## config.mk

```make
export PLATFORM = ihp-sg13g2
export DESIGN_NAME = usart_rx
export DESIGN_NICKNAME = d
export VERILOG_FILES = /design/src/rtl/usart_rx.sv
export SDC_FILE = /design/constraint.sdc
export NUM_CORES = 1
export LEC_CHECK = 0
export BUFFER_PORTS_ARGS = -buffer_cell sg13g2_buf_2
export CORE_ASPECT_RATIO = 1.2
export CORE_MARGIN = 25
export CORE_UTILIZATION = 48
export DETAILED_ROUTE_END_ITERATION = 12
export PLACE_DENSITY = 0.73
export SKIP_CTS_REPAIR_TIMING = 1
export SYNTH_ARGS = -nofsm -noshare
export SYNTH_HDL_FRONTEND = slang
export SYNTH_SLANG_ARGS = --single-unit
```

## constraint.sdc

```tcl
create_clock -name clk -period 2 [get_ports clk]
set_clock_uncertainty 0.2 [all_clocks]
set_input_delay 0.1 -clock clk [delete_from_list [all_inputs] [get_ports clk]]
set_output_delay 0.1 -clock clk [all_outputs]
set_load 0.02 [all_outputs]
```

## src/rtl/usart_rx.sv

```systemverilog
// usart_rx: 8N1-style serial receiver with a first-word fall-through byte FIFO.
// The rx pin is synchronized, each frame is sampled at bit centres (start bit
// confirmed at half a bit, data and stop bits every full bit after that), and
// good bytes are queued for the host behind a valid/ready pop interface.
// Bad stop bits and bytes dropped on a full FIFO are flagged with single-cycle
// pulses.
module usart_rx #(
  parameter int CLK_FREQ    = 100000000,
  parameter int BAUD_RATE   = 115200,
  parameter int DATA_BIT    = 8,
  parameter int NUM_OF_BUFS = 16
) (
  input  logic                           clk,
  input  logic                           reset,
  input  logic                           rx,
  output logic [DATA_BIT-1:0]            rd_data,
  output logic                           rd_valid,
  input  logic                           rd_ready,
  output logic [$clog2(NUM_OF_BUFS):0]   count,
  output logic                           frame_err,
  output logic                           overrun
);

  // Clocks per bit and clocks to the middle of the start bit.
  localparam int N_CLK  = CLK_FREQ / BAUD_RATE;
  localparam int H_CLK  = N_CLK / 2;
  // Bit-timing counter: at least 12 bits, wider for slow baud rates.
  localparam int BCNT_W = ($clog2(N_CLK) > 12) ? $clog2(N_CLK) : 12;
  localparam int IDX_W  = (DATA_BIT > 1) ? $clog2(DATA_BIT) : 1;
  localparam int PTR_W  = $clog2(NUM_OF_BUFS);
  localparam int CNT_W  = PTR_W + 1;

  localparam logic [BCNT_W-1:0] BIT_LAST  = BCNT_W'(N_CLK - 1);
  localparam logic [BCNT_W-1:0] HALF_LAST = BCNT_W'(H_CLK - 1);
  localparam logic [IDX_W-1:0]  IDX_LAST  = IDX_W'(DATA_BIT - 1);
  localparam logic [CNT_W-1:0]  FULL_LVL  = CNT_W'(NUM_OF_BUFS);

  typedef enum logic [2:0] {
    S_IDLE,
    S_START,
    S_DATA,
    S_STOP,
    S_WAIT_HIGH
  } state_t;

  // Line synchronizer
  logic rx_meta;
  logic rx_s;

  // Frame receiver
  state_t              state, state_nxt;
  logic [BCNT_W-1:0]   bit_cnt, bit_cnt_nxt;
  logic [IDX_W-1:0]    bit_idx, bit_idx_nxt;
  logic [DATA_BIT-1:0] shift, shift_nxt;
  logic                push;
  logic                fe_set;
  logic                ov_set;

  // FIFO
  logic [DATA_BIT-1:0] mem [NUM_OF_BUFS];
  logic [PTR_W-1:0]    wr_ptr;
  logic [PTR_W-1:0]    rd_ptr;
  logic                pop;
  logic                full;

  assign pop  = rd_valid && rd_ready;
  assign full = (count == FULL_LVL);

  // Two-flop synchronizer for the asynchronous rx pin; idles at the line's mark level.
  always_ff @(posedge clk) begin
    if (reset) begin
      rx_meta <= 1'b1;
      rx_s    <= 1'b1;
    end else begin
      rx_meta <= rx;
      rx_s    <= rx_meta;
    end
  end

  // Receiver state, bit timing and shift register.
  always_ff @(posedge clk) begin
    if (reset) begin
      state   <= S_IDLE;
      bit_cnt <= '0;
      bit_idx <= '0;
      shift   <= '0;
    end else begin
      // NOTE: sequential state uses non-blocking assignments so every flop
      // samples the values from before this edge, regardless of statement order.
      state   <= state_nxt;
      bit_cnt <= bit_cnt_nxt;
      bit_idx <= bit_idx_nxt;
      shift   <= shift_nxt;
    end
  end

  // Next-state logic: sample points, push decision and error detection.
  always_comb begin
    // NOTE: every signal gets a default before the case so no path leaves one
    // unassigned, which would otherwise infer a latch.
    state_nxt   = state;
    bit_cnt_nxt = bit_cnt;
    bit_idx_nxt = bit_idx;
    shift_nxt   = shift;
    push        = 1'b0;
    fe_set      = 1'b0;
    ov_set      = 1'b0;

    case (state)
      S_IDLE: begin
        bit_cnt_nxt = '0;
        if (!rx_s) begin
          state_nxt = S_START;
        end
      end

      // Re-check the line half a bit in, so short glitches are not taken as frames.
      S_START: begin
        if (bit_cnt == HALF_LAST) begin
          bit_cnt_nxt = '0;
          bit_idx_nxt = '0;
          state_nxt   = rx_s ? S_IDLE : S_DATA;
        end else begin
          bit_cnt_nxt = bit_cnt + 1'b1;
        end
      end

      S_DATA: begin
        if (bit_cnt == BIT_LAST) begin
          bit_cnt_nxt        = '0;
          shift_nxt[bit_idx] = rx_s;
          if (bit_idx == IDX_LAST) begin
            state_nxt = S_STOP;
          end else begin
            bit_idx_nxt = bit_idx + 1'b1;
          end
        end else begin
          bit_cnt_nxt = bit_cnt + 1'b1;
        end
      end

      // Returning to IDLE in the middle of the stop bit lets the next start
      // edge be caught even when frames arrive with no idle gap.
      S_STOP: begin
        if (bit_cnt == BIT_LAST) begin
          bit_cnt_nxt = '0;
          if (rx_s) begin
            state_nxt = S_IDLE;
            if (!full || pop) begin
              push = 1'b1;
            end else begin
              ov_set = 1'b1;
            end
          end else begin
            fe_set    = 1'b1;
            state_nxt = S_WAIT_HIGH;
          end
        end else begin
          bit_cnt_nxt = bit_cnt + 1'b1;
        end
      end

      // A held-low line (break) reports one framing error, not a stream of them.
      S_WAIT_HIGH: begin
        bit_cnt_nxt = '0;
        if (rx_s) begin
          state_nxt = S_IDLE;
        end
      end

      default: begin
        state_nxt = S_IDLE;
      end
    endcase
  end

  // Error pulses, registered so they are clean single-cycle strobes.
  always_ff @(posedge clk) begin
    if (reset) begin
      frame_err <= 1'b0;
      overrun   <= 1'b0;
    end else begin
      frame_err <= fe_set;
      overrun   <= ov_set;
    end
  end

  // FIFO storage write.
  always_ff @(posedge clk) begin
    // NOTE: the storage array is deliberately not reset; emptiness is tracked
    // by the pointers and count, and leaving the array unreset lets it map to RAM.
    if (push) begin
      mem[wr_ptr] <= shift;
    end
  end

  // FIFO pointers and occupancy; a simultaneous push and pop leaves count unchanged.
  always_ff @(posedge clk) begin
    if (reset) begin
      wr_ptr <= '0;
      rd_ptr <= '0;
      count  <= '0;
    end else begin
      if (push) begin
        wr_ptr <= wr_ptr + 1'b1;
      end
      if (pop) begin
        rd_ptr <= rd_ptr + 1'b1;
      end
      case ({push, pop})
        2'b10:   count <= count + 1'b1;
        2'b01:   count <= count - 1'b1;
        default: count <= count;
      endcase
    end
  end

  // First-word fall-through head; forced to zero while empty.
  always_comb begin
    rd_valid = (count != '0);
    rd_data  = rd_valid ? mem[rd_ptr] : '0;
  end

endmodule

```

## ihp-sg13g2_excerpts/config.mk

```make
# From ihp-sg13g2/config.mk (excerpt)
# A value set with ?= is a default, which the design's own settings replace.
export DONT_USE_CELLS += \
sg13g2_lgcp_1 \
sg13g2_sighold \
sg13g2_slgcp_1 \
sg13g2_dfrbp_2
export MIN_ROUTING_LAYER    ?= Metal2
export MAX_ROUTING_LAYER    ?= Metal5
```

## ihp-sg13g2_excerpts/tech.lef

```lef
# From ihp-sg13g2/lef/sg13g2_tech.lef (excerpt)
LAYER Metal1
  TYPE ROUTING ;
  DIRECTION HORIZONTAL ;
  PITCH 0.42 ;
  WIDTH 0.16 ;
END Metal1
LAYER Metal2
  TYPE ROUTING ;
  DIRECTION VERTICAL ;
  PITCH 0.48 ;
  WIDTH 0.20 ;
END Metal2
LAYER Metal3
  TYPE ROUTING ;
  DIRECTION HORIZONTAL ;
  PITCH 0.42 ;
  WIDTH 0.20 ;
END Metal3
LAYER Metal4
  TYPE ROUTING ;
  DIRECTION VERTICAL ;
  PITCH 0.48 ;
  WIDTH 0.20 ;
END Metal4
LAYER Metal5
  TYPE ROUTING ;
  DIRECTION HORIZONTAL ;
  PITCH 0.42 ;
  WIDTH 0.20 ;
END Metal5
# From ihp-sg13g2/lef/sg13g2_stdcell.lef (excerpt)
SITE CoreSite
  CLASS CORE ;
  SIZE 0.48 BY 3.78 ;
END CoreSite
```

## ihp-sg13g2_excerpts/setRC.tcl

```tcl
# From ihp-sg13g2/setRC.tcl (excerpt)
# kohm/um and pF/um, for estimates until the routed wires are extracted.
set_layer_rc -layer Metal2 -resistance 2.53519E-03 -capacitance 1.69121E-04
set_layer_rc -layer Metal3 -resistance 1.54329E-03 -capacitance 1.82832E-04
set_layer_rc -layer Metal4 -resistance 6.31424E-04 -capacitance 1.66454E-04
set_layer_rc -layer Metal5 -resistance 6.84051E-04 -capacitance 8.57431E-05
set_wire_rc -signal -resistance 2.07259E-03 -capacitance 1.73072E-04
set_wire_rc -clock -resistance 2.48603E-03 -capacitance 1.44812E-04
```

## ihp-sg13g2_excerpts/cells.lib

```liberty
/* An excerpt, not the whole library; the values are those that the flow read. Cells: for some kinds
   of gate, the type with the most instances after synthesis of the first run. It also covers part
   of the worst setup path after layout of the first run. Delay tables are given for some arcs of
   that path, cut to the rows and columns near its slews and loads. Further tables are examples,
   with their first few index points only. Other cells, attributes and tables are omitted. */
/* ihp-sg13g2/lib/sg13g2_stdcell_typ_1p20V_25C.lib */
library (sg13g2_stdcell_typ_1p20V_25C) {
  delay_model : table_lookup;
  capacitive_load_unit (1,pf);
  leakage_power_unit : "1pW";
  time_unit : "1ns";
  voltage_unit : "1V";
  nom_temperature : 25;
  nom_voltage : 1.2;
  operating_conditions (sg13g2_stdcell_typ_1p20V_25C) {
    process : 1;
    temperature : 25;
    voltage : 1.2;
  }
  lu_table_template (TIMING_DELAY_7x7ds1) {
    variable_1 : input_net_transition;
    variable_2 : total_output_net_capacitance;
  }
  power_lut_template (passive_POWER_7x1ds1) {
    variable_1 : input_transition_time;
  }
  cell (sg13g2_and2_1) {
    area : 9.072;
    pin (X) {
      direction : "output";
      function : "(A*B)";
      timing () {
        related_pin : "B";
        timing_sense : positive_unate;
        timing_type : combinational;
        cell_fall (TIMING_DELAY_7x7ds1) {
          index_1 ("0.0186, 0.0966");
          index_2 ("0.001, 0.0234, 0.039");
          values ( \
            "0.0614448, 0.117965, 0.153018", \
            "0.0973659, 0.155017, 0.190214" \
          );
        }
      }
    }
    pin (A) {
      direction : "input";
      capacitance : 0.00254256;
    }
    pin (B) {
      direction : "input";
      capacitance : 0.00253612;
    }
  }
  cell (sg13g2_buf_1) {
    area : 7.2576;
    cell_leakage_power : 110.317;
    pin (X) {
      direction : "output";
      function : "A";
    }
    pin (A) {
      direction : "input";
      capacitance : 0.00226339;
    }
  }
  cell (sg13g2_buf_2) {
    area : 9.072;
    pin (X) {
      direction : "output";
      function : "A";
      timing () {
        related_pin : "A";
        timing_sense : positive_unate;
        timing_type : combinational;
        cell_fall (TIMING_DELAY_7x7ds1) {
          index_1 ("0.0186, 0.0966");
          index_2 ("0.001, 0.0468");
          values ( \
            "0.0610477, 0.122568", \
            "0.0973287, 0.160149" \
          );
        }
      }
    }
    pin (A) {
      direction : "input";
      capacitance : 0.00261926;
    }
  }
  cell (sg13g2_dfrbpq_1) {
    area : 48.9888;
    cell_leakage_power : 510.516;
    pin (Q) {
      direction : "output";
      function : "IQ";
      timing () {
        related_pin : "CLK";
        timing_sense : non_unate;
        timing_type : rising_edge;
        cell_rise (TIMING_DELAY_7x7ds1) {
          index_1 ("0.0186, 0.0966, 0.174");
          index_2 ("0.0234, 0.039, 0.0648, 0.108");
          values ( \
            "0.221556, 0.264872, 0.336742, 0.456284", \
            "0.259702, 0.303134, 0.374646, 0.494267", \
            "0.28525, 0.328671, 0.400172, 0.519756" \
          );
        }
      }
    }
    pin (CLK) {
      direction : "input";
      capacitance : 0.00276968;
      internal_power () {
        rise_power (passive_POWER_7x1ds1) {
          index_1 ("0.0186, 0.0966, 0.174");
          values ( \
            "0.0110468, 0.0106605, 0.0106869" \
          );
        }
      }
    }
    pin (D) {
      direction : "input";
      capacitance : 0.00141962;
    }
    pin (RESET_B) {
      direction : "input";
      capacitance : 0.00508666;
    }
    ff (IQ,IQN) {
      clear : "RESET_B'";
      clocked_on : "CLK";
      next_state : "D";
    }
  }
  cell (sg13g2_mux2_1) {
    area : 18.144;
    cell_leakage_power : 246.339;
    pin (X) {
      direction : "output";
      function : "(!S*A0)+(S*A1)";
    }
    pin (A0) {
      direction : "input";
      capacitance : 0.00278055;
    }
    pin (A1) {
      direction : "input";
      capacitance : 0.00288461;
    }
    pin (S) {
      direction : "input";
      capacitance : 0.00505031;
    }
  }
  cell (sg13g2_mux4_1) {
    area : 38.1024;
    pin (X) {
      direction : "output";
      function : "(A0*(!S0*!S1))+(A1*(S0*!S1))+(A2*(!S0*S1))+(A3*(S0*S1))";
      timing () {
        related_pin : "A0";
        timing_sense : positive_unate;
        timing_type : combinational;
        cell_fall (TIMING_DELAY_7x7ds1) {
          index_1 ("0.0966, 0.174");
          index_2 ("0.001, 0.0234");
          values ( \
            "0.191998, 0.271473", \
            "0.216852, 0.296916" \
          );
        }
      }
    }
    pin (A0) {
      direction : "input";
      capacitance : 0.0027824;
    }
    pin (A1) {
      direction : "input";
      capacitance : 0.00275974;
    }
    pin (A2) {
      direction : "input";
      capacitance : 0.00278105;
    }
    pin (A3) {
      direction : "input";
      capacitance : 0.00284281;
    }
    pin (S0) {
      direction : "input";
      capacitance : 0.00824878;
    }
    pin (S1) {
      direction : "input";
      capacitance : 0.00501805;
    }
  }
  cell (sg13g2_nor2_1) {
    area : 7.2576;
    cell_leakage_power : 82.9235;
    pin (Y) {
      direction : "output";
      function : "!(A+B)";
    }
    pin (A) {
      direction : "input";
      capacitance : 0.00304068;
    }
    pin (B) {
      direction : "input";
      capacitance : 0.00291906;
    }
  }
}
```

# Word-level counts from Yosys, hierarchy flattened
# Memories as Yosys holds them, arrays and structs flattened. A register that Yosys moved wholly into a read port is not among the register bits.
# Index checks and enable logic that the tools add are counted.
# totals
reg_bits	43
mem_bits_rw	128
in_bits	4
out_inout_bits	16
mem_count	1
# mem_list
memory	words	word_bits	rd	rd_clocked_by_memory_dff	write_ports	line_no	source
mem	16	8	1	1	1	60	logic [DATA_BIT-1:0] mem [NUM_OF_BUFS];
# classes
n_addsub	6
order_cmp	2
n_eq_ne	17
mux	31
bitwise	3
reduce_logical	16
# op_table
cell	n
one-hot mux 12 bit (3 select lines)	1
2-to-1 mux 3 bit	10
2-to-1 mux 12 bit	2
one-hot mux 3 bit (5 select lines)	1
!= test 2 bit, second input constant	7
adder 12 x 1 -> 12 bit, second input constant	1
equality test 12 x 10 -> 1 bit, second input constant	1
equality test 12 x 9 -> 1 bit, second input constant	1
one-hot mux 5 bit (2 select lines)	1
2-to-1 mux 1 bit	9
adder 4 x 1 -> 4 bit, second input constant	2
bitwise mux 8 bit	1
2-to-1 mux 4 bit	2
2-to-1 mux 8 bit	1
equality test 3 x 2 -> 1 bit, second input constant	2
equality test 3 bit, second input constant	2
one-hot mux 3 bit (2 select lines)	1
AND reduction 6 bit	1
adder 5 x 1 -> 5 bit, second input constant	1
equality test 5 bit, second input constant	1
nonzero test 5 bit	1
subtractor 5 x 1 -> 5 bit, second input constant	1
< comparator 3 x 4 -> 1 bit, second input constant	1
AND reduction 4 bit	1
other kinds (18)	23

# Longest topological paths before layout
# Gate-level depths: netlist of the first run.
# depth
word_depth	9
mapped_depth	10
ltp_nobuf	6

# Worst setup path before layout of the first run
# No wires, ideal clock.
# synth_path
path_type	reg2reg
from	register bit_cnt[2]
to	memory mem[4][0]
setup_time_ns	0.122
arrival_time_ns	1.407
required_time_ns	1.678
slack_ns	0.271
stages_incl_launch_ff	9
path_buffers	3
synth_period_minus_slack_ns	1.729
cell_sequence	dfrbpq_1 > buf_8 > nor4_2 > and4_1 > buf_2 > nand4_1 > nor4_2 > buf_8 > mux2_1
# synth_between
elab_chain_len	5
# synth_rtl
element	line_no	source
start: declaration	52	logic [BCNT_W-1:0] bit_cnt, bit_cnt_nxt;
start signal: assignment	91	bit_cnt <= bit_cnt_nxt;
equality test 12 x 10 -> 1 bit	145	if (bit_cnt == BIT_LAST) begin
2-to-1 mux 1 bit	145	
2-to-1 mux 1 bit	109	case (state)
2-to-1 mux 1 bit	192	if (push) begin
2-to-1 mux 1 bit (not written as such)	193	mem[wr_ptr] <= shift;
end: declaration	60	
# No other way between the ends.

# Use of the excerpt's cells after synthesis of the first run
# synth_cells_by_type
lib_cell	n	total_area_um2
dfrbpq_1	175	8573.0
mux2_1	139	2522.0
buf_1	57	413.7
mux4_1	39	1486.0
nor2_1	37	268.5
and2_1	21	190.5
buf_2	8	72.6
types not in the excerpt (28)	205	2117.4
all cells	681	15643.7

# Slew, load and delay along the final worst setup path of the first run
# Loads are pin plus wire capacitance. Wire resistance can move a delay away from a plain table lookup.
# layout_path_start
path_type	reg2out
launch_clock_arrival_ns	0.3667
# layout_arcs
lib_cell	arc	edge_in_out	wire_delay_in_ns	input_slew_ns	fanout	load_pF	arc_delay_ns
dfrbpq_1	CLK->Q	rise->rise	0.0000	0.0250	7	0.0550	0.3115
buf_1	A->X	rise->rise	0.0020	0.2271	8	0.0596	0.2814
mux4_1	S1->X	rise->fall	0.0004	0.2472	1	0.0233	0.2551
mux4_1	A0->X	fall->fall	0.0009	0.0988	1	0.0033	0.2007
and2_1	B->X	fall->fall	0.0000	0.0447	1	0.0055	0.0848
buf_2	A->X	fall->fall	0.0001	0.0331	1	0.0233	0.0977
# layout_path_end
arrival_time_ns	1.6017
required_time_ns	1.7000
slack_ns	0.0983

==> results of run 1 <==
## cell families (layout without fill, tap and decap cells)
group / count (synthesis) / after routing / synth area share (%)
and+or+nand+nor: 175 / 175 / 10.4
buffers and inverters: 89 / 179 / 4.52
AOI/OAI and AO/OA: 43 / 43 / 2.74
xor gates and xnor gates: 20 / 20 / 1.86
other: 1 / 175 / 0.0464
DFF: 175 / 175 / 54.8
muxes: 178 / 178 / 25.6
## synth_stat cells, drive strengths merged
cell	count	area, sq um
nand3b	1	12.7
inv	16	87.1
buf	73	621
nor2b	11	99.8
nor3	17	176
and4	3	43.5
or3	2	25.4
xnor2	6	87.1
dfrbpq	175	8570
nor2	38	279
or2	3	27.2
nor4	9	131
xor2	14	203
a22oi	1	10.8
nand3	20	181
a21o	4	50.8
mux2	139	2520
nand2	25	185
or4	4	58.1
a221oi	4	58.1
mux4	39	1490
and3	2	25.4
a21oi	21	191
and2	21	191
tiehi	1	7.26
nand2b	7	63.5
o21ai	13	118
nand4	12	131
## sequential cells by signal, summed over array words and instances (netlist names), named ones only
| name | flops |
|---|---|
| bit_cnt | 12 |
| bit_idx | 3 |
| count | 5 |
| frame_err | 1 |
| mem | 128 |
| overrun | 1 |
| rd_ptr | 4 |
| rx_meta | 1 |
| rx_s | 1 |
| shift | 8 |
| state | 3 |
| wr_ptr | 4 |
## how the worst max path moves through the flow
stage,endpoint,from,slack [ps]
global route,rd_data[7],flip-flop,20
detailed placement,mem[4][0],bit_cnt[8],120
finish,rd_data[7],flip-flop,100
floorplan,mem[4][0],bit_cnt[2],270
CTS,rd_data[0],flip-flop,10
global placement,mem[4][2],bit_cnt[0],130
## metal layers
layer,vias up,GRT usage [%],wire [microns],part of all wire (%)
Metal5,-,0,10,0.040
Metal4,2,0.204,713,2.9
Metal1,2946,-,-,-
Metal3,107,9.94,10500,42
Metal2,2386,16.1,13600,55
## report_power, final
| part | switching, W | total (W) | internal (W) |
|---|---|---|---|
| logic | 0.000309 | 0.000558 | 0.000249 |
| clock network | 0.00113 | 0.00353 | 0.00239 |
| registers | 0.0000369 | 0.00484 | 0.00480 |
| total | 0.00148 | 0.00892 | 0.00744 |
## critical path: stages (launching register included)
cell	delay (ps)
dfrbpq_1	310
buf_1	280
mux4_1	260
mux4_1	200
and2_1	80
buf_2	100
## metrics by stage
stage          instance area, sq um  worst slack [ps]
2_1_floorplan                 16900               271
3_3_place_gp                  17100               132
3_5_place_dp                  17100               117
4_1_cts                       18700              14.0
5_1_grt                       18700              18.1
6_report                      18700              98.3
## area by class of cell
| class | instances | share of cell area, % |
|---|---|---|
| clock inverters | 15 | 0.435 |
| multi-input cells | 416 | 33.9 |
| tie cells | 175 | 6.77 |
| clock buffers | 49 | 8.02 |
| inverters | 16 | 0.465 |
| flip-flops and latches | 175 | 45.7 |
| repair buffers | 99 | 4.67 |
==> metrics.txt, run 1 <==
PortBufs=19; routed vias=5441; TritonCTS Buffers=49; Req. time, crit path=1700 ps; Worst-Margin Slew=396 ps; synth unique cells=35; largest net degree at the start of global routing=17; flop-to-flop setup slack=150 ps; Worst setup EP type=primary output; worst hold path endpoint=rx_s; share of cells above drive strength 1=10.3%; Avg WL per Cell=26.3 microns; DP HPWL=18200 microns; hold crit path type=flip-flop to flip-flop; critical path class=flip-flop to primary output; RD Place Congestion=0.493; total power=0.00892 W; Non-Filler Instances=945; Min-Delay Path Depth=1; grt total ovfl=0; hold_sp=rx_meta; PwrDens=476 mW/mm^2; Worst-Skew Late Latency=370 ps; global-route wire length before repair=39300 microns; die width=215 microns; leak pwr=931 nW; outcome=finished, violations left; Placed Cells incl. Taps=876; vias in the first global route=5805; crit path max fanout=8; 1st-pass router iterations=5; Max clock buf depth=3; Routed Antenna Nets=0; TNS Setup=0 ps; clock-pin slew on the worst setup and hold paths=30 ps; root buffer cell=buf_8; Fill cells=1524; RSZ-0062 raised after global routing=no; area grow syn2layout=19.8%; Antenna Cells=0; Seq/Total Area, Yosys=54.8%; gr usage total=6.41%; Setup Viol. Count Final=0; most frequent cells in the layout=dfrbpq_1 (175), tiehi (175), mux2_1 (139); initial antenna violation count=0; CTS sink cnt=175; max cap viols=0; pins over their fanout limit=1; Initial DRC Count=242; n_taps=0; Die Ht=248 microns; reg2reg path depth=8; Residual DRC=0; Final min period=1900 ps; fin crit share=95.1%; Placement Rows=51; worst flop-to-flop path startpoint=bit_cnt[8]; Final Hold Viols=0; Post-Syn Area per Cell=23.0 sq um; Placeable Area=0.0316 sq mm; I/O pins=20; area of the multi-input gates=0.00636 sq mm; tightest hold margin=83.4 ps; Slew headroom=84.2%; flop and latch count out of synthesis=175; f_max=526 MHz; CP startpoint kind=flip-flop; worst vdd ir=0.0144 V; Max H-tree Level=5; violated checks=fanout limit; starting density of the core=49.4%; CP arrival=1600 ps; Layout Nets=936; Via-to-Cell Ratio=5.76; Final Max Slew Viols=0; Cells after Synth=681; Synth Warn #=1; cell area after synthesis=0.0156 sq mm; Final Util=59.2%; Seq. cell area=0.00857 sq mm; reg-to-reg endpoint=mem[2][1]; CTS tree=built; final WL=24800 microns; Die Area=0.0532 sq mm
Note: power is estimated with default switching activity, not from simulation.
==> run 2, diff against run 1 <==
--- a/config.mk
+++ b/config.mk
@@ -9,8 +9,9 @@
 export CORE_ASPECT_RATIO = 1.2
 export CORE_MARGIN = 25
 export CORE_UTILIZATION = 48
+export CTS_CLUSTER_DIAMETER = 40
 export DETAILED_ROUTE_END_ITERATION = 12
-export PLACE_DENSITY = 0.73
+export PLACE_DENSITY = 0.66
 export SKIP_CTS_REPAIR_TIMING = 1
 export SYNTH_ARGS = -nofsm -noshare
 export SYNTH_HDL_FRONTEND = slang
==> metrics.txt, run 2 (synthesis gave the netlist of run 1 again) <==
outcome=finished, violations left; violated checks=fanout limit; Fill cells=1574; CP top delay family=simple AND/OR/NAND/NOR gates; DP Worst Slack=24.1 ps; max cap viols=0; Initial DRC Count=245; Comb power frac=6.1%; Final WS setup=127 ps; Max H-tree Level=5; Die Area=0.0532 sq mm; Placed Cells incl. Taps=869; Req. time, crit path=2060 ps; worst flop-to-flop path startpoint=bit_cnt[2]; Critical-path top delay cell=or4_1; gr usage total=6.50%; hold_sp=rx; wire length on Metal3=10400 microns; DP HPWL=19100 microns; Avg WL per Cell=27.0 microns; Layout Nets=930; largest net degree at the start of global routing=17; number of flip-flops in the largest register=128; f_max=534 MHz; global-route wire length before repair=40000 microns; Final Hold Viols=0; worst-path cell chain=or4_1 -> a21oi_1 -> nand4_1 -> buf_1 -> nor2_2 -> nand2_1 -> buf_2 -> mux2_1; initial antenna violation count=0; clock network fraction of design power=39.5%; grt total ovfl=0; starting density of the core=49.4%; crit path max fanout=7; Internal Power=0.00744 W; Psw=0.00146 W; leak pwr=929 nW; Metal2 wire length=14300 microns; routed vias=5549; worst vdd ir=0.0108 V; fin crit share=93.7%; TNS Setup=0 ps; CTS sink cnt=175; largest register by flop count=mem; 1st-pass router iterations=4; Residual DRC=0; Crit path largest cell delay=300 ps; most frequent cells in the layout=dfrbpq_1 (175), tiehi (175), mux2_1 (139); Non-Filler Instances=939; Worst-Margin Slew=399 ps; PortBufs=19; hold crit path type=input pin to flip-flop; Via-to-Cell Ratio=5.91; Placement Rows=51; Worst setup EP type=flip-flop; Metal4 wire len=651 microns; RSZ-0062 raised after global routing=no; die width=215 microns; Routed Antenna Nets=0; TritonCTS Buffers=49; switching fraction of total power=16.4%; n_taps=0; I/O pins=20; clock-pin slew on the worst setup and hold paths=30 ps; CP arrival=1930 ps; Largest regs=mem: 128 flops, bit_cnt: 12 flops, shift: 8 flops; Final min period=1870 ps; share of cells above drive strength 1=10.1%; Final Max Slew Viols=0; RD Place Congestion=0.496; final WL=25300 microns; Worst-Skew Late Latency=370 ps; Critical path origin=bit_cnt[2]; critical path class=flip-flop to flip-flop; root buffer cell=buf_8; Die Ht=248 microns; area grow syn2layout=19.3%; CTS tree=built; vias in the first global route=5830; WP buf/inv=2; Placeable Area=0.0316 sq mm; Setup Viol. Count Final=0; tightest hold margin=60.5 ps; CP startpoint kind=flip-flop; Max clock buf depth=3; Slew headroom=84.1%; pins over their fanout limit=1; PwrDens=477 mW/mm^2; Sequential Power Share=54.4%; Antenna Cells=0
run 2: area by class of cell:
type | count | area (sq um) | area share (%)
clock inverter | 15 | 81.6 | 0.438
timing repair buffer | 93 | 786 | 4.21
sequential | 175 | 8570 | 45.9
multi-input combinational | 416 | 6360 | 34.1
tie | 175 | 1270 | 6.81
clock buffer | 49 | 1500 | 8.06
inverter | 16 | 87.1 | 0.467
run 2: path summary, 6_finish.rpt:
path,endpoint,cells after the start,slack [ps]
setup / recovery,mem[7][2],8,130
setup reg to reg,mem[7][2],8,130
hold / removal,rx_meta,3,60
hold reg to reg,rx_s,1,100
run 2: worst reg2reg max path, stage delays in order (launching register included):
cell	delay (ps)
dfrbpq_1	220
or4_1	300
a21oi_1	130
nand4_1	130
buf_1	150
nor2_2	150
nand2_1	140
buf_2	180
mux2_1	160
run 2: power by group through the flow:
stage / logic (W) / registers (W) / clock network, W
3_3_place_gp: 0.000527 / 0.00488 / 0
5_1_grt: 0.000600 / 0.00484 / 0.00373
2_1_floorplan: 0.000415 / 0.00487 / 0
4_1_cts: 0.000541 / 0.00484 / 0.00356
6_report: 0.000543 / 0.00484 / 0.00352
3_5_place_dp: 0.000540 / 0.00488 / 0
run 2: through the flow:
step                power, W  cell area, sq um  utilization (%)
global route         0.00917             18700             59.0
CTS                  0.00894             18600             58.6
detailed placement   0.00542             17000             53.6
global placement     0.00540             17000             53.6
finish               0.00890             18700             59.0
floorplan            0.00528             16900                -
run 2: layer usage:
| layer | vias to the layer above | part of all wire (%) | GRT usage, % |
|---|---|---|---|
| Metal2 | 2523 | 56 | 16.7 |
| Metal3 | 100 | 41 | 9.86 |
| Metal4 | 0 | 2.6 | 0.0653 |
| Metal1 | 2926 | - | - |
| Metal5 | - | 0 | 0 |
